[config.mk]
export PLATFORM = asap7
export DESIGN_NAME = rand_stream_client_flat
export DESIGN_NICKNAME = d
export VERILOG_FILES = /design/src/rtl/rand_stream_client_pkg.sv /design/src/rtl/rand_stream_client_if.sv /design/src/rtl/rand_stream_fifo.sv /design/src/rtl/rand_stream_client.sv /design/src/flat_wrapper.sv
export SDC_FILE = /design/constraint.sdc
export NUM_CORES = 1
export LEC_CHECK = 0
export BUFFER_PORTS_ARGS = -buffer_cell BUFx2_ASAP7_75t_R
export CAP_MARGIN = 20
export CORE_ASPECT_RATIO = 0.7
export CORE_MARGIN = 1
export CORE_UTILIZATION = 53
export CORNER = BC
export DETAILED_ROUTE_END_ITERATION = 16
export PLACE_DENSITY = 0.78
export SYNTH_ARGS = -nofsm -noshare
export SYNTH_HDL_FRONTEND = slang
export SYNTH_SLANG_ARGS = --single-unit
[constraint.sdc]
# times in ps, capacitances in fF
create_clock -name CLK -period 215 [get_ports CLK]
set_input_delay 43 -clock CLK [delete_from_list [all_inputs] [get_ports CLK]]
set_output_delay 43 -clock CLK [all_outputs]
set_load 1 [all_outputs]
[src/rtl/rand_stream_client_pkg.sv]
// Shared definitions for the random-stream client: FSM states and word width.
package rand_stream_client_pkg;

    localparam int unsigned RAND_W = 32;

    typedef enum logic [1:0] {
        IDLE  = 2'd0,
        FETCH = 2'd1,
        DRAIN = 2'd2
    } state_e;

endpackage

[src/rtl/rand_stream_client_if.sv]
// Source request/response and downstream valid/ready stream of the random-stream client.
interface rand_stream_client_if;
    import rand_stream_client_pkg::*;

    logic              REQ_WRITE;
    logic              REQ_WRITE_VALID;
    logic [RAND_W-1:0] RESP_READ;
    logic              RESP_READ_VALID;
    logic              SRC_DONE;
    logic [RAND_W-1:0] OUT_DATA;
    logic              OUT_VALID;
    logic              OUT_READY;

    modport master (
        output REQ_WRITE, REQ_WRITE_VALID, OUT_DATA, OUT_VALID,
        input  RESP_READ, RESP_READ_VALID, SRC_DONE, OUT_READY
    );

    modport slave (
        input  REQ_WRITE, REQ_WRITE_VALID, OUT_DATA, OUT_VALID,
        output RESP_READ, RESP_READ_VALID, SRC_DONE, OUT_READY
    );

endinterface

[src/rtl/rand_stream_fifo.sv]
// Circular DEPTH-entry synchronous FIFO; push and pop may coincide, including when full.
module rand_stream_fifo #(
    parameter int unsigned DEPTH = 4,
    parameter int unsigned W     = 32
) (
    input  logic                     clk_i,
    input  logic                     rst_i,
    input  logic                     push_i,
    input  logic [W-1:0]             push_data_i,
    input  logic                     pop_i,
    output logic [W-1:0]             head_o,
    output logic                     full_o,
    output logic                     empty_o,
    output logic [$clog2(DEPTH):0]   count_o
);

    localparam int unsigned AW = $clog2(DEPTH);

    logic [W-1:0] mem_q [DEPTH];
    logic [AW:0]  wr_q, wr_d;
    logic [AW:0]  rd_q, rd_d;
    logic         wr_en, rd_en;

    // Extra pointer bit distinguishes full from empty when the indices match.
    assign empty_o = (wr_q == rd_q);
    assign full_o  = (wr_q[AW] != rd_q[AW]) && (wr_q[AW-1:0] == rd_q[AW-1:0]);
    assign count_o = wr_q - rd_q;
    assign head_o  = empty_o ? '0 : mem_q[rd_q[AW-1:0]];

    assign wr_en = push_i && (!full_o || pop_i);
    assign rd_en = pop_i && !empty_o;

    always_comb begin
        wr_d = wr_q;
        rd_d = rd_q;
        if (wr_en) wr_d = wr_q + 1'b1;
        if (rd_en) rd_d = rd_q + 1'b1;
    end

    always_ff @(posedge clk_i) begin
        if (rst_i) begin
            wr_q <= '0;
            rd_q <= '0;
        end else begin
            wr_q <= wr_d;
            rd_q <= rd_d;
        end
    end

    always_ff @(posedge clk_i) begin
        if (wr_en) mem_q[wr_q[AW-1:0]] <= push_data_i;
    end

endmodule

[src/rtl/rand_stream_client.sv]
// Burst fetcher: pulls COUNT masked words from a random source into a FIFO and streams them out.
module rand_stream_client
    import rand_stream_client_pkg::*;
#(
    parameter int unsigned DEPTH = 4,
    parameter int unsigned CNT_W = 16
) (
    input  logic                 CLK,
    input  logic                 RESET,
    input  logic                 START,
    input  logic [CNT_W-1:0]     COUNT,
    input  logic [RAND_W-1:0]    MASK,
    rand_stream_client_if.master bus,
    output logic                 BUSY,
    output logic                 FINISHED,
    output logic                 ERR
);

    localparam int unsigned CW = $clog2(DEPTH) + 1;

    state_e             state_q, state_d;
    logic [CNT_W-1:0]   rem_q, rem_d;
    logic [RAND_W-1:0]  mask_q, mask_d;
    logic               busy_q, busy_d;
    logic               fin_q, fin_d;
    logic               err_q, err_d;

    logic [RAND_W-1:0]  fifo_head;
    logic               fifo_full, fifo_empty;
    logic [CW-1:0]      fifo_cnt;
    logic               pop, issue, push;

    assign pop   = !fifo_empty && bus.OUT_READY;
    assign issue = (state_q == FETCH) && bus.SRC_DONE && (rem_q != '0) && (!fifo_full || pop);
    assign push  = issue && bus.RESP_READ_VALID;

    rand_stream_fifo #(
        .DEPTH (DEPTH),
        .W     (RAND_W)
    ) u_fifo (
        .clk_i       (CLK),
        .rst_i       (RESET),
        .push_i      (push),
        .push_data_i (bus.RESP_READ & mask_q),
        .pop_i       (pop),
        .head_o      (fifo_head),
        .full_o      (fifo_full),
        .empty_o     (fifo_empty),
        .count_o     (fifo_cnt)
    );

    always_comb begin
        state_d = state_q;
        rem_d   = rem_q;
        mask_d  = mask_q;
        fin_d   = 1'b0;
        err_d   = err_q | (issue & ~bus.RESP_READ_VALID);
        case (state_q)
            IDLE: begin
                if (START) begin
                    rem_d   = COUNT;
                    mask_d  = MASK;
                    state_d = (COUNT == '0) ? DRAIN : FETCH;
                end
            end
            FETCH: begin
                if (push) begin
                    rem_d = rem_q - 1'b1;
                    if (rem_q == CNT_W'(1)) state_d = DRAIN;
                end
            end
            DRAIN: begin
                // Leave as the last buffered word is popped, not a cycle later.
                if (fifo_empty || (fifo_cnt == CW'(1) && pop)) begin
                    state_d = IDLE;
                    fin_d   = 1'b1;
                end
            end
            default: state_d = IDLE;
        endcase
        busy_d = (state_d != IDLE);
    end

    always_ff @(posedge CLK) begin
        if (RESET) begin
            state_q <= IDLE;
            rem_q   <= '0;
            mask_q  <= '0;
            busy_q  <= 1'b0;
            fin_q   <= 1'b0;
            err_q   <= 1'b0;
        end else begin
            state_q <= state_d;
            rem_q   <= rem_d;
            mask_q  <= mask_d;
            busy_q  <= busy_d;
            fin_q   <= fin_d;
            err_q   <= err_d;
        end
    end

    assign bus.REQ_WRITE       = issue;
    assign bus.REQ_WRITE_VALID = issue;
    assign bus.OUT_DATA        = fifo_head;
    assign bus.OUT_VALID       = !fifo_empty;
    assign BUSY                = busy_q;
    assign FINISHED            = fin_q;
    assign ERR                 = err_q;

endmodule

[src/flat_wrapper.sv]
// flat-port wrapper written by rule: the top's interface ports become plain ports
module rand_stream_client_flat import rand_stream_client_pkg::*;
#(
    parameter int unsigned DEPTH = 4,
    parameter int unsigned CNT_W = 16
)
  (CLK, RESET, START, COUNT, MASK, BUSY, FINISHED, ERR, bus_REQ_WRITE, bus_REQ_WRITE_VALID, bus_OUT_DATA, bus_OUT_VALID, bus_RESP_READ, bus_RESP_READ_VALID, bus_SRC_DONE, bus_OUT_READY);
  rand_stream_client_if bus_i ();
  input  logic CLK;
  input  logic RESET;
  input  logic START;
  input  logic [CNT_W-1:0] COUNT;
  input  logic [RAND_W-1:0] MASK;
  output logic BUSY;
  output logic FINISHED;
  output logic ERR;
  output wire logic [$bits(bus_i.REQ_WRITE)-1:0] bus_REQ_WRITE;
  output wire logic [$bits(bus_i.REQ_WRITE_VALID)-1:0] bus_REQ_WRITE_VALID;
  output wire logic [$bits(bus_i.OUT_DATA)-1:0] bus_OUT_DATA;
  output wire logic [$bits(bus_i.OUT_VALID)-1:0] bus_OUT_VALID;
  input wire logic [$bits(bus_i.RESP_READ)-1:0] bus_RESP_READ;
  input wire logic [$bits(bus_i.RESP_READ_VALID)-1:0] bus_RESP_READ_VALID;
  input wire logic [$bits(bus_i.SRC_DONE)-1:0] bus_SRC_DONE;
  input wire logic [$bits(bus_i.OUT_READY)-1:0] bus_OUT_READY;
  assign bus_REQ_WRITE = bus_i.REQ_WRITE;
  assign bus_REQ_WRITE_VALID = bus_i.REQ_WRITE_VALID;
  assign bus_OUT_DATA = bus_i.OUT_DATA;
  assign bus_OUT_VALID = bus_i.OUT_VALID;
  assign bus_i.RESP_READ = bus_RESP_READ;
  assign bus_i.RESP_READ_VALID = bus_RESP_READ_VALID;
  assign bus_i.SRC_DONE = bus_SRC_DONE;
  assign bus_i.OUT_READY = bus_OUT_READY;
  rand_stream_client #(.DEPTH(DEPTH), .CNT_W(CNT_W)) u_core (.CLK(CLK), .RESET(RESET), .START(START), .COUNT(COUNT), .MASK(MASK), .bus(bus_i), .BUSY(BUSY), .FINISHED(FINISHED), .ERR(ERR));
endmodule
# After elaboration in Yosys (flattened, before gate mapping)
# Memories as Yosys holds them, arrays and structs flattened. A register that Yosys moved wholly into a read port is not among the register bits.
# Index checks and enable logic that the tools add are counted.
# word_totals
register_bits	59
mem_bits_rw	128
input_bits	86
out_inout_bits	38
elab_cells	63
mem_count	1
# op_classes
n_addsub	4
eq_ne	9
n_mux	15
bitwise	5
n_reduce_logical	21
# mem_list
name	words	word_bits	rd	rd_ports_with_merged_regs	wr	line	text
u_core.u_fifo.mem_q	4	32	1	1	1	rand_stream_fifo.sv:19	logic [W-1:0] mem_q [DEPTH];
# ops
op	n
32-bit AND	1
16-bit 2-to-1 mux	2
32-bit 2-to-1 mux	1
16-bit one-hot mux with 2 select lines	1
16-bit by 1-bit equality test with 1-bit output (second input constant)	1
16-bit logical NOT	1
16-bit nonzero test	1
16-bit by 1-bit subtractor with 16-bit output (second input constant)	1
2-bit 2-to-1 mux	7
1-bit logical AND	9
3-bit by 1-bit adder with 3-bit output (second input constant)	2
2-bit one-hot mux with 3 select lines	1
2-bit inequality test (second input constant)	2
2-bit nonzero test	2
3-bit by 1-bit equality test with 1-bit output (second input constant)	1
3-bit equality test	1
1-bit 2-to-1 mux	3
3-bit AND reduction	1
3-bit subtractor	1
2-bit by 1-bit equality test with 1-bit output (second input constant)	1
2-bit equality test	1
2-bit equality test (second input constant)	1
1-bit logical NOT	2
2-bit logical NOT	1
7 further kinds	9

# Depth between registers and ports, before layout
# Gate-level depths: netlist of the first run.
# depth
ltp_word	9
ltp_mapped	8
ltp_nobuf	8

# Hierarchy
# From an unflattened synthesis of the first run, not the netlist that was laid out.
# hier_totals
hier_cells	1145
hier_area_um2	138.087
# modules_own_cells
module	n_inst	cells_each	area_per_inst_um2
rand_stream_fifo	1	795	95.718
rand_stream_client	1	350	42.369

# Least setup slack after synthesis of the first run
# No wires, ideal clock.
# synth_path
kind	register -> register
start	register u_core.rem_q[9]
end	register u_core.rem_q[12]
arrival_time_ps	203.7
t_required_ps	199.9
path_slack_ps	-3.8
stages_incl_launch_ff	8
path_buffers	2
period_less_slack_ps	218.8
cell_sequence	DFFHQNx1 -> AND4x1 -> AND4x1 -> BUFx3 -> OA31x2 -> BUFx4f -> OA21x2 -> OA21x2
# synth_between
elab_chain_cells	6
# synth_rtl
item	line	text
start: declaration	rand_stream_client.sv:22	logic [CNT_W-1:0] rem_q, rem_d;
start signal: assignment	rand_stream_client.sv:94	rem_q <= rem_d;
branches (longest 6 deep; another with 16-bit by 1-bit subtractor with 16-bit output)	-	
# Parallel ways; which one is timed is not known. The select of a mux whose other input is x is not followed.
# A chain may end at the register's enable or synchronous reset.

==> flow_metrics.py, run 1 <==
metrics = {
    "outcome": {
        "status": "finished, violations left",
        "violations": "negative setup slack",
    },
    "synthesis": {
        "syn_inst": 1053,
        "synth-async-reset-ratio_pct": 0,
        "syn_nets": 1140,
        "synth_cell_types": 35,
        "synth_warnings": 1,
        "yosys-top-cells-area": "DFFHQNx1 41%, NAND2x1 13%, OA21x2 13%, OA211x2 8.9%, INVx1 4.0%",
        "synth_common_cells": "204 x NAND2x1, 189 x DFFHQNx1, 166 x OA21x2",
        "syn_area_per_cell_um2": 0.1268,
        "synth_ff_type": "DFFHQNx1",
        "yosysSeqAreaShare_pct": 41.28,
        "yosysTopAreaCell": "DFFHQNx1",
        "yosysTopAreaCellShare_pct": 41.28,
        "synth.ff_latch_count": 189,
        "syn_area_um2": 133.5,
        "yosysMostFrequentCell": "NAND2x1",
    },
    "sta": {
        "finalClockSkew_ps": 4.414,
        "setup_viol": 167,
        "clock.fmax_ghz": 3.471,
        "min_period_over_period_pct": 134.0,
        "maxSlewViolCount": 0,
        "rsz0062_at_grt": "true",
        "finalSetupTns_ps": -4292,
        "slew_headroom_pct": 73.97,
        "hold_violations": 0,
        "worst_pin_slew_ps": 83.28,
        "fin_crit_ps": 288.1,
        "setup_ws_ps": -73.09,
    },
    "placed_design": {
        "dpl-instance-area_um2": 146.0,
        "place_inst": 1260,
        "dp_hpwl_um": 1765,
        "port_buffers": 123,
        "finalWeightedCongestion": 0.5511,
    },
    "clocking": {
        "cts.sinks": 189,
        "clockBufferDepth": 2,
        "cts_tree": "built",
        "clk_pin_slew_worst_paths_ps": 14,
        "worstSkewPairLatency_ps": 65,
        "htree_levels": 4,
        "clockRootBuffer": "BUFx4",
        "cts_made_buffers": 17,
    },
    "floorplan": {
        "fp.dieW_um": 20.97,
        "rows": 48,
        "start_util_pct": 54.50,
        "die_area_um2": 320.4,
        "fp.coreArea_um2": 244.9,
        "fp.dieH_um": 15.28,
        "num_io_pins": 124,
    },
    "drt": {
        "routedWlPerCell_um": 2.272,
        "dr.pass1.iters": 4,
        "vias_per_cell": 7.376,
        "wirelength_um": 3115,
        "m3_length_um": 1422,
        "first_iter_violations": 191,
        "drtAntennaViolNets": 0,
        "wl_m2_um": 1229,
        "drc": 0,
        "dr_wl_m4_um": 375,
        "dr_total_vias": 10110,
    },
    "global_route": {
        "use_m2_pct": 25.60,
        "grt_use_m4_pct": 2.874,
        "grt_overflow": 0,
        "grtUsageTotal_pct": 10.10,
        "grt_pass1_vias": 8691,
        "grt_pass1_wl_um": 4188,
        "grt_max_degree": 49,
        "grt_util_m3_pct": 18.40,
        "top_usage_layer": "M2",
    },
    "worst_setup_path": {
        "r2r_cells": 9,
        "crit_arrival_ps": 245,
        "slowest_stage": "DFFHQNx3",
        "critPathKind": "reg2out",
        "worst_path_largest_cell_delay_ps": 61,
        "r2r_slack_ps": -28,
        "crit_path_start_kind": "flip-flop",
        "crit_fanout": 37,
        "crit_chain": "BUFx10 > OA211x2 > OA21x2 > BUFx3",
        "endpoint_kind": "primary output",
        "cp.required_ps": 172,
    },
    "pwr": {
        "power_mw": 4.359,
        "power_density_mw_per_mm2": 25780,
        "vdd_ir_drop_max_v": 0.009300,
        "p_leak_nw": 135.1,
    },
    "worst_hold_path": {
        "hold_path.class": "in2reg",
        "hold_path_depth": 4,
    },
    "final_layout": {
        "num-fill-cells": 1199,
        "layout.nets": 1350,
        "final_cells": 1371,
        "final_area_um2": 169.1,
        "drive_gt1_share_pct": 55.61,
        "utilization_pct": 69.02,
        "syn_to_final_growth_pct": 26.64,
        "antennaDiodeCount": 0,
    },
    "job": {
        "max_cap_violations": 0,
    },
}
## registers in the layout, indices dropped and copies added (netlist names), named ones only
signal / count
u_core.state_q: 2
u_core.u_fifo.wr_q: 3
u_core.mask_q: 32
u_core.ERR: 1
u_core.u_fifo.mem_q: 128
u_core.rem_q: 16
u_core.BUSY: 1
u_core.FINISHED: 1
u_core.u_fifo.rd_q: 3
## worst paths after layout
path,from,end
setup / recovery,flip-flop,bus_OUT_DATA[25]
hold / removal,COUNT[8],u_core.rem_q[8]
setup reg to reg,u_core.u_fifo.wr_q[0],u_core.u_fifo.mem_q[3][30]
hold reg to reg,u_core.ERR,u_core.ERR
## layer usage
| layer | vias to the layer above | part of all wire [%] |
|---|---|---|
| M3 | 709 | 46 |
| M5 | 0 | 2.8 |
| M6 | 0 | 0 |
| M7 | - | 0 |
| M4 | 103 | 12 |
| M2 | 5393 | 39 |
| M1 | 3907 | - |
## placed cells by master, fill, tap and decap left out, types with 3 or more instances in the layout
cell type / n
DFFHQNx1: 187
NAND2x1: 169
OA21x2: 166
INVx1: 121
OA211x2: 102
BUFx3: 95
BUFx2: 92
BUFx6f: 53
AND2x2: 45
NAND2x2: 35
OR2x2: 33
AO21x1: 21
BUFx12f: 18
BUFx10: 17
AND3x1: 12
NOR2x1: 12
OR4x1: 9
XNOR2x2: 7
AND4x1: 7
AO32x1: 7
BUFx24: 7
AND4x2: 4
OR3x1: 4
OR5x2: 4
OAI21x1: 4
BUFx4f: 4
OA31x2: 3
AOI21x1: 3
OA22x2: 3
## metrics by stage
step,hold slack [ps],worst slack (ps)
2_1_floorplan,35.34,-1.148
3_5_place_dp,36.43,-11.40
3_3_place_gp,36.66,-9.506
6_report,6.026,-73.09
4_1_cts,4.502,-56.30
5_1_grt,3.632,-71.95
## report_power, final
part	internal, mW	total, mW	leakage [nW]	switching (mW)
Sequential	1.65	1.84	28.2	0.188
Clock	0.816	1.35	6.30	0.533
Combinational	0.741	1.17	101	0.426
Total	3.21	4.36	135	1.15
## final cells by class
cell class                 instances  area, um^2  share of cell area, %
clock buffer                      25       5.978                  3.536
clock inverter                     6      0.9914                 0.5865
inverter                         123       5.409                  3.200
multi-input combinational        667       69.26                  40.97
sequential                       189       55.16                  32.63
tap                               96       2.799                  1.656
timing repair buffer             265       29.47                  17.43
## kinds of logic (layout without fill, tap and decap cells)
group	after synthesis	in the layout	synth area share, %
AOI/OAI and AO/OA	313	313	25.51
and+or+nand+nor	344	344	23.18
adders and majority gates	1	1	0.1529
xor gates and xnor gates	9	9	1.081
buffers and inverters	197	419	8.792
DFF	189	189	41.28
## what timing repair did
action | in CTS | in global routing
cloned | 3 | 29
hold endpoints to repair | 2 | 0
endpoints found under the setup margin | 49 | 173
setup buffers | 7 | 40
pin swaps | 7 | 20
hold buffers | 2 | 0
resized for setup | 54 | 160
## worst max-delay path: cells and delay by family, from the launching register on
| family | cells | cell delay (ps) |
|---|---|---|
| DFF | 1 | 61 |
| AOI/OAI and AO/OA | 2 | 56 |
| buffers and inverters | 2 | 40 |
Note: power is estimated with default switching activity, not from simulation.
==> inputs of run 2 (changes only) <==
--- a/config.mk
+++ b/config.mk
@@ -13,6 +13,7 @@
 export CORNER = BC
 export DETAILED_ROUTE_END_ITERATION = 16
 export PLACE_DENSITY = 0.78
+export SKIP_LAST_GASP = 1
 export SYNTH_ARGS = -nofsm -noshare
 export SYNTH_HDL_FRONTEND = slang
 export SYNTH_SLANG_ARGS = --single-unit
==> run 2 against run 1 <==
Effect of this change:
- first-iteration DRC count fell by 17%
- critical endpoint is now bus_OUT_DATA[21]
- critical path depth increased by 2
- largest power group unchanged
- largest cell class unchanged
- core utilization is 1.4 points higher
- via count rose by 0.44%
- final area increased by 2.0%
- critical path type unchanged
- setup slack improved by 12 ps
- register-to-register slack hardly changed
- maximum frequency grew 4.2%
- the flow still finishes with violations (negative setup slack)
- non-clock buffer count rose by 4
==> flow_metrics.py, run 2 (synthesis gave the netlist of run 1 again) <==
metrics = {
    "worst_hold_path": {
        "hold_path.class": "in2reg",
        "hold_path_depth": 4,
        "hp-start": "bus_RESP_READ_VALID",
        "min_to": "u_core.ERR",
    },
    "outcome": {
        "violations": "negative setup slack",
        "status": "finished, violations left",
    },
    "floorplan": {
        "rows": 48,
        "fp.coreArea_um2": 244.9,
        "start_util_pct": 54.50,
        "num_io_pins": 124,
        "fp.dieW_um": 20.97,
        "die_area_um2": 320.4,
        "fp.dieH_um": 15.28,
    },
    "global_route": {
        "grt_pass1_vias": 8695,
        "grtUsageTotal_pct": 10.08,
        "grt_overflow": 0,
        "grt_pass1_wl_um": 4178,
        "grt_max_degree": 49,
    },
    "worst_setup_path": {
        "crit_fanout": 11,
        "critPathKind": "reg2out",
        "r2r_slack_ps": -29,
        "crit_path_start_kind": "flip-flop",
        "cp.required_ps": 172,
        "r2r-start": "u_core.u_fifo.wr_q[0]",
        "r2r_cells": 10,
        "crit_arrival_ps": 234,
        "r2r-end": "u_core.u_fifo.mem_q[3][1]",
        "endpoint_kind": "primary output",
    },
    "sta": {
        "slew_headroom_pct": 75.60,
        "hold_violations": 0,
        "min_period_over_period_pct": 128.6,
        "clock.fmax_ghz": 3.616,
        "fin_crit_ps": 276.6,
        "worst_pin_slew_ps": 78.07,
        "maxSlewViolCount": 0,
        "finalClockSkew_ps": 4.847,
        "setup_viol": 167,
        "finalSetupTns_ps": -4326,
        "rsz0062_at_grt": "true",
        "setup_ws_ps": -61.58,
    },
    "clocking": {
        "cts_tree": "built",
        "htree_levels": 4,
        "worstSkewPairLatency_ps": 65,
        "clockRootBuffer": "BUFx4",
        "clk_pin_slew_worst_paths_ps": 15,
        "cts.sinks": 189,
        "clockBufferDepth": 2,
        "cts_made_buffers": 17,
    },
    "final_layout": {
        "largest_register_ff_count": 128,
        "final_cells": 1376,
        "antennaDiodeCount": 0,
        "final_common_cell": "DFFHQNx1",
        "syn_to_final_growth_pct": 29.15,
        "drive_gt1_share_pct": 60.00,
        "final_cell_mix": "187 x DFFHQNx1, 166 x OA21x2, 123 x BUFx2",
        "layout.nets": 1355,
        "utilization_pct": 70.39,
    },
    "pwr": {
        "power_density_mw_per_mm2": 25390,
        "vdd_ir_drop_max_v": 0.009611,
        "p_leak_nw": 140.1,
    },
    "drt": {
        "dr.pass1.iters": 4,
        "m3_length_um": 1456,
        "wl_m2_um": 1253,
        "first_iter_violations": 159,
        "dr_wl_m4_um": 368,
        "routedWlPerCell_um": 2.299,
        "vias_per_cell": 7.381,
        "drtAntennaViolNets": 0,
        "dr_total_vias": 10160,
        "drc": 0,
        "wirelength_um": 3163,
    },
    "job": {
        "max_cap_violations": 0,
    },
    "placed_design": {
        "post-place-ws_ps": -11.40,
        "finalWeightedCongestion": 0.5511,
        "place_inst": 1260,
        "dp_hpwl_um": 1765,
        "port_buffers": 123,
    },
}
-- run 2: cell count changes in the layout (fill, tap and decap cells not counted), moves of 2 or more --
cell | before | now
BUFx6f | 53 | 55
BUFx2 | 92 | 123
NAND2x1 | 169 | 115
BUFx10 | 17 | 19
BUFx16f | 2 | 5
BUFx3 | 95 | 66
NAND2x2 | 35 | 89
BUFx12f | 18 | 13
-- run 2: metrics by stage --
stage                     total power [mW]  hold WS (ps)  cell area, um^2
after detailed placement             2.904         36.43            146.0
final                                4.377         6.081            172.4
after global routing                 4.475         3.001            172.4
after global placement               2.894         36.66            146.0
after floorplan                      2.728         35.34            134.0
after CTS                            4.237         4.528            154.9
-- run 2: critical path, cell delays in order (launching register included) --
cell and delay [ps]:
DFFHQNx1 43, XNOR2x2 30, BUFx6f 14, NAND3x2 21
BUFx6f 20, OA21x2 20, BUFx2 14
-- run 2: worst max-delay path by stage --
stage,start,end,slack [ps],cells past startpoint
2_1_floorplan,u_core.u_fifo.wr_q[0],u_core.u_fifo.mem_q[3][22],-1,7
4_1_cts,u_core.u_fifo.rd_q[2],bus_OUT_DATA[2],-57,6
5_1_grt,u_core.u_fifo.rd_q[1],bus_OUT_DATA[17],-68,6
3_5_place_dp,bus_SRC_DONE,u_core.u_fifo.mem_q[3][20],-11,7
6_report,u_core.u_fifo.rd_q[1],bus_OUT_DATA[21],-62,6
3_3_place_gp,bus_RESP_READ_VALID,u_core.u_fifo.mem_q[3][16],-10,7
-- run 2: where the power goes --
group	total, mW	internal (mW)	switching, mW
clock	1.35	0.816	0.531
sequential	1.87	1.65	0.212
combinational	1.16	0.741	0.423
total	4.38	3.21	1.17
-- run 2: final cells by class --
cell class                      count  area (um^2)
Sequential cell                   189        55.16
Inverter                          123        5.409
Clock buffer                       25        5.978
Multi-Input combinational cell    668        72.54
Clock inverter                      6       0.9914
Tap cell                           96        2.799
Fill cell                        1151        72.54
Timing Repair Buffer              269        29.54
-- run 2: repair_timing --
action / 4_1_cts / 5_1_grt
resized for setup: 17 / 205
gates cloned: 3 / 33
endpoints found under the hold margin: 2 / 0
endpoints found under the setup margin: 49 / 179
pin swaps: 6 / 22
setup buffers: 7 / 41
hold buffers: 2 / 0
-- run 2: metal layers --
layer	track usage, %	part of all wire, %
M6	0	0
M7	0	0
M5	2.644	2.7
M3	18.35	46
M4	2.862	12
M2	25.55	40
==> inputs of run 3 (changes only) <==
--- a/config.mk
+++ b/config.mk
@@ -12,6 +12,7 @@
 export CORE_UTILIZATION = 53
 export CORNER = BC
 export DETAILED_ROUTE_END_ITERATION = 16
+export GPL_TIMING_DRIVEN = 0
 export PLACE_DENSITY = 0.78
 export SKIP_LAST_GASP = 1
 export SYNTH_ARGS = -nofsm -noshare
==> run 3 against run 2 <==
Effect of this change:
- the run still ends with negative setup slack unresolved
- first-iteration DRC count grew 52%
- final cell count grew 0.65%
- worst hold slack lost 4.4 ps
- via count grew 1.6%
- sequential power is essentially flat
- global-route usage grew 1.5 points
- clock power shrank 13%
- flip-flop and latch count is the same
- non-clock buffer count grew 8
- wire length grew 3.3%
- clock skew grew 0.58 ps
- core utilization grew 0.17 points
- critical endpoint is now bus_OUT_DATA[28]
- largest cell class unchanged
==> flow_metrics.py, run 3 (synthesis gave the netlist of run 1 again) <==
metrics = {
    "outcome": {
        "status": "finished, violations left",
        "violations": "negative setup slack",
    },
    "sta": {
        "setup_ws_ps": -52.87,
        "slew_headroom_pct": 81.51,
        "finalSetupTns_ps": -5761,
        "rsz0062_at_grt": "true",
        "setup_viol": 186,
        "min_period_over_period_pct": 124.6,
        "finalClockSkew_ps": 5.430,
        "fin_crit_ps": 267.9,
        "clock.fmax_ghz": 3.733,
        "worst_pin_slew_ps": 59.18,
        "maxSlewViolCount": 0,
        "hold_violations": 0,
    },
    "worst_setup_path": {
        "endpoint_kind": "primary output",
        "r2r_cells": 10,
        "r2r_slack_ps": -36,
        "r2r-end": "u_core.u_fifo.mem_q[1][18]",
        "cp.required_ps": 172,
        "crit_fanout": 10,
        "critPathKind": "reg2out",
        "crit_path_start_kind": "flip-flop",
        "r2r-start": "u_core.u_fifo.wr_q[0]",
        "crit_arrival_ps": 225,
    },
    "final_layout": {
        "final_cell_mix": "184 x DFFHQNx1, 166 x OA21x2, 141 x BUFx2",
        "largest_register_ff_count": 128,
        "drive_gt1_share_pct": 61.91,
        "num-fill-cells": 1141,
        "final_common_cell": "DFFHQNx1",
        "antennaDiodeCount": 0,
        "final_area_um2": 172.8,
        "layout.nets": 1363,
        "syn_to_final_growth_pct": 29.46,
        "final_cells": 1385,
    },
    "worst_hold_path": {
        "hp-start": "RESET",
        "min_to": "u_core.rem_q[1]",
        "hold_path.class": "in2reg",
        "hold_path_depth": 3,
    },
    "global_route": {
        "grt_pass1_wl_um": 4648,
        "grt_max_degree": 19,
        "grt_pass1_vias": 9175,
        "grtUsageTotal_pct": 11.54,
        "grt_overflow": 0,
    },
    "floorplan": {
        "rows": 48,
        "fp.dieW_um": 20.97,
        "start_util_pct": 54.50,
        "fp.coreArea_um2": 244.9,
        "fp.dieH_um": 15.28,
        "num_io_pins": 124,
        "die_area_um2": 320.4,
    },
    "pwr": {
        "power_density_mw_per_mm2": 24510,
        "vdd_ir_drop_max_v": 0.008284,
        "p_leak_nw": 138.6,
    },
    "drt": {
        "routedWlPerCell_um": 2.358,
        "dr_wl_m4_um": 406,
        "dr_total_vias": 10320,
        "dr.pass1.iters": 4,
        "drtAntennaViolNets": 0,
        "m3_length_um": 1503,
        "vias_per_cell": 7.450,
        "first_iter_violations": 241,
        "drc": 0,
        "wl_m2_um": 1257,
        "wirelength_um": 3266,
    },
    "job": {
        "max_cap_violations": 0,
    },
    "placed_design": {
        "finalWeightedCongestion": 0.5617,
        "place_inst": 1271,
        "post-place-ws_ps": -19.44,
        "port_buffers": 122,
        "dp_hpwl_um": 2023,
        "dpl-instance-area_um2": 145.7,
    },
    "clocking": {
        "htree_levels": 4,
        "clockRootBuffer": "BUFx4",
        "cts_tree": "built",
        "clk_pin_slew_worst_paths_ps": 15,
        "worstSkewPairLatency_ps": 66,
        "clockBufferDepth": 2,
        "cts_made_buffers": 17,
        "cts.sinks": 189,
    },
}
run 3: changes by cell type in the layout (fill, tap and decap cells not counted), moves of 6 or more:
cell / before / now
NAND2x2: 89 / 110
BUFx12f: 13 / 27
INVx6: 0 / 6
NAND2x1: 115 / 94
BUFx2: 123 / 141
BUFx24: 7 / 1
BUFx6f: 55 / 41
run 3: cell type report:
type | count | area, um^2 | area share (%)
timing repair buffer | 209 | 20.85 | 12.06
clock inverter | 12 | 2.027 | 1.173
clock buffer | 20 | 4.155 | 2.404
sequential | 189 | 55.19 | 31.93
multi-input combinational | 668 | 73.75 | 42.67
tap | 96 | 2.799 | 1.620
buffer | 68 | 8.617 | 4.986
inverter | 123 | 5.438 | 3.147
run 3: what timing repair did:
| action | 4_1_cts | 5_1_grt |
|---|---|---|
| pin swaps | 14 | 27 |
| cloned | 12 | 10 |
| endpoints found under the setup margin | 181 | 180 |
| hold endpoints to repair | 2 | 0 |
| resized for setup | 119 | 174 |
| setup buffers | 38 | 29 |
| hold buffers | 2 | 0 |
run 3: power by group:
group	internal (mW)	switching, mW
clock	0.597	0.584
combinational	0.753	0.426
sequential	1.65	0.222
total	3.00	1.23
run 3: critical path, cell delays in order, from the launching register on:
cell	delay, ps
DFFHQNx1	46
XNOR2x2	33
NAND3x2	23
BUFx6f	21
OA21x2	18
BUFx2	14
run 3: worst max path at each step:
stage | to | from | cells after the start | slack [ps]
finish | bus_OUT_DATA[28] | u_core.u_fifo.wr_q[2] | 5 | -53
global route | bus_OUT_DATA[28] | u_core.u_fifo.wr_q[2] | 5 | -58
CTS | bus_OUT_DATA[28] | u_core.u_fifo.wr_q[1] | 5 | -50
detailed placement | u_core.rem_q[7] | u_core.state_q[0] | 7 | -19
global placement | u_core.rem_q[7] | u_core.state_q[0] | 7 | -19
floorplan | u_core.u_fifo.mem_q[3][22] | u_core.u_fifo.wr_q[0] | 7 | -1
run 3: metrics by stage:
stage / hold WS (ps) / utilization, % / total power [mW]
floorplan: 35.34 / - / 2.728
global placement: 36.61 / 59.46 / 2.876
detailed placement: 36.46 / 59.46 / 2.885
CTS: 2.092 / 65.49 / 4.087
global route: 1.674 / 70.55 / 4.328
finish: 1.654 / 70.55 / 4.236
run 3: metal layers:
layer  vias up  share of wire, %  GRT usage (%)
M4         114                12          3.022
M3         793                46          21.22
M6           0                 0              0
M5           0               3.0          2.761
M7           -                 0              0
M1        3935                 -              -
M2        5476                38          29.44
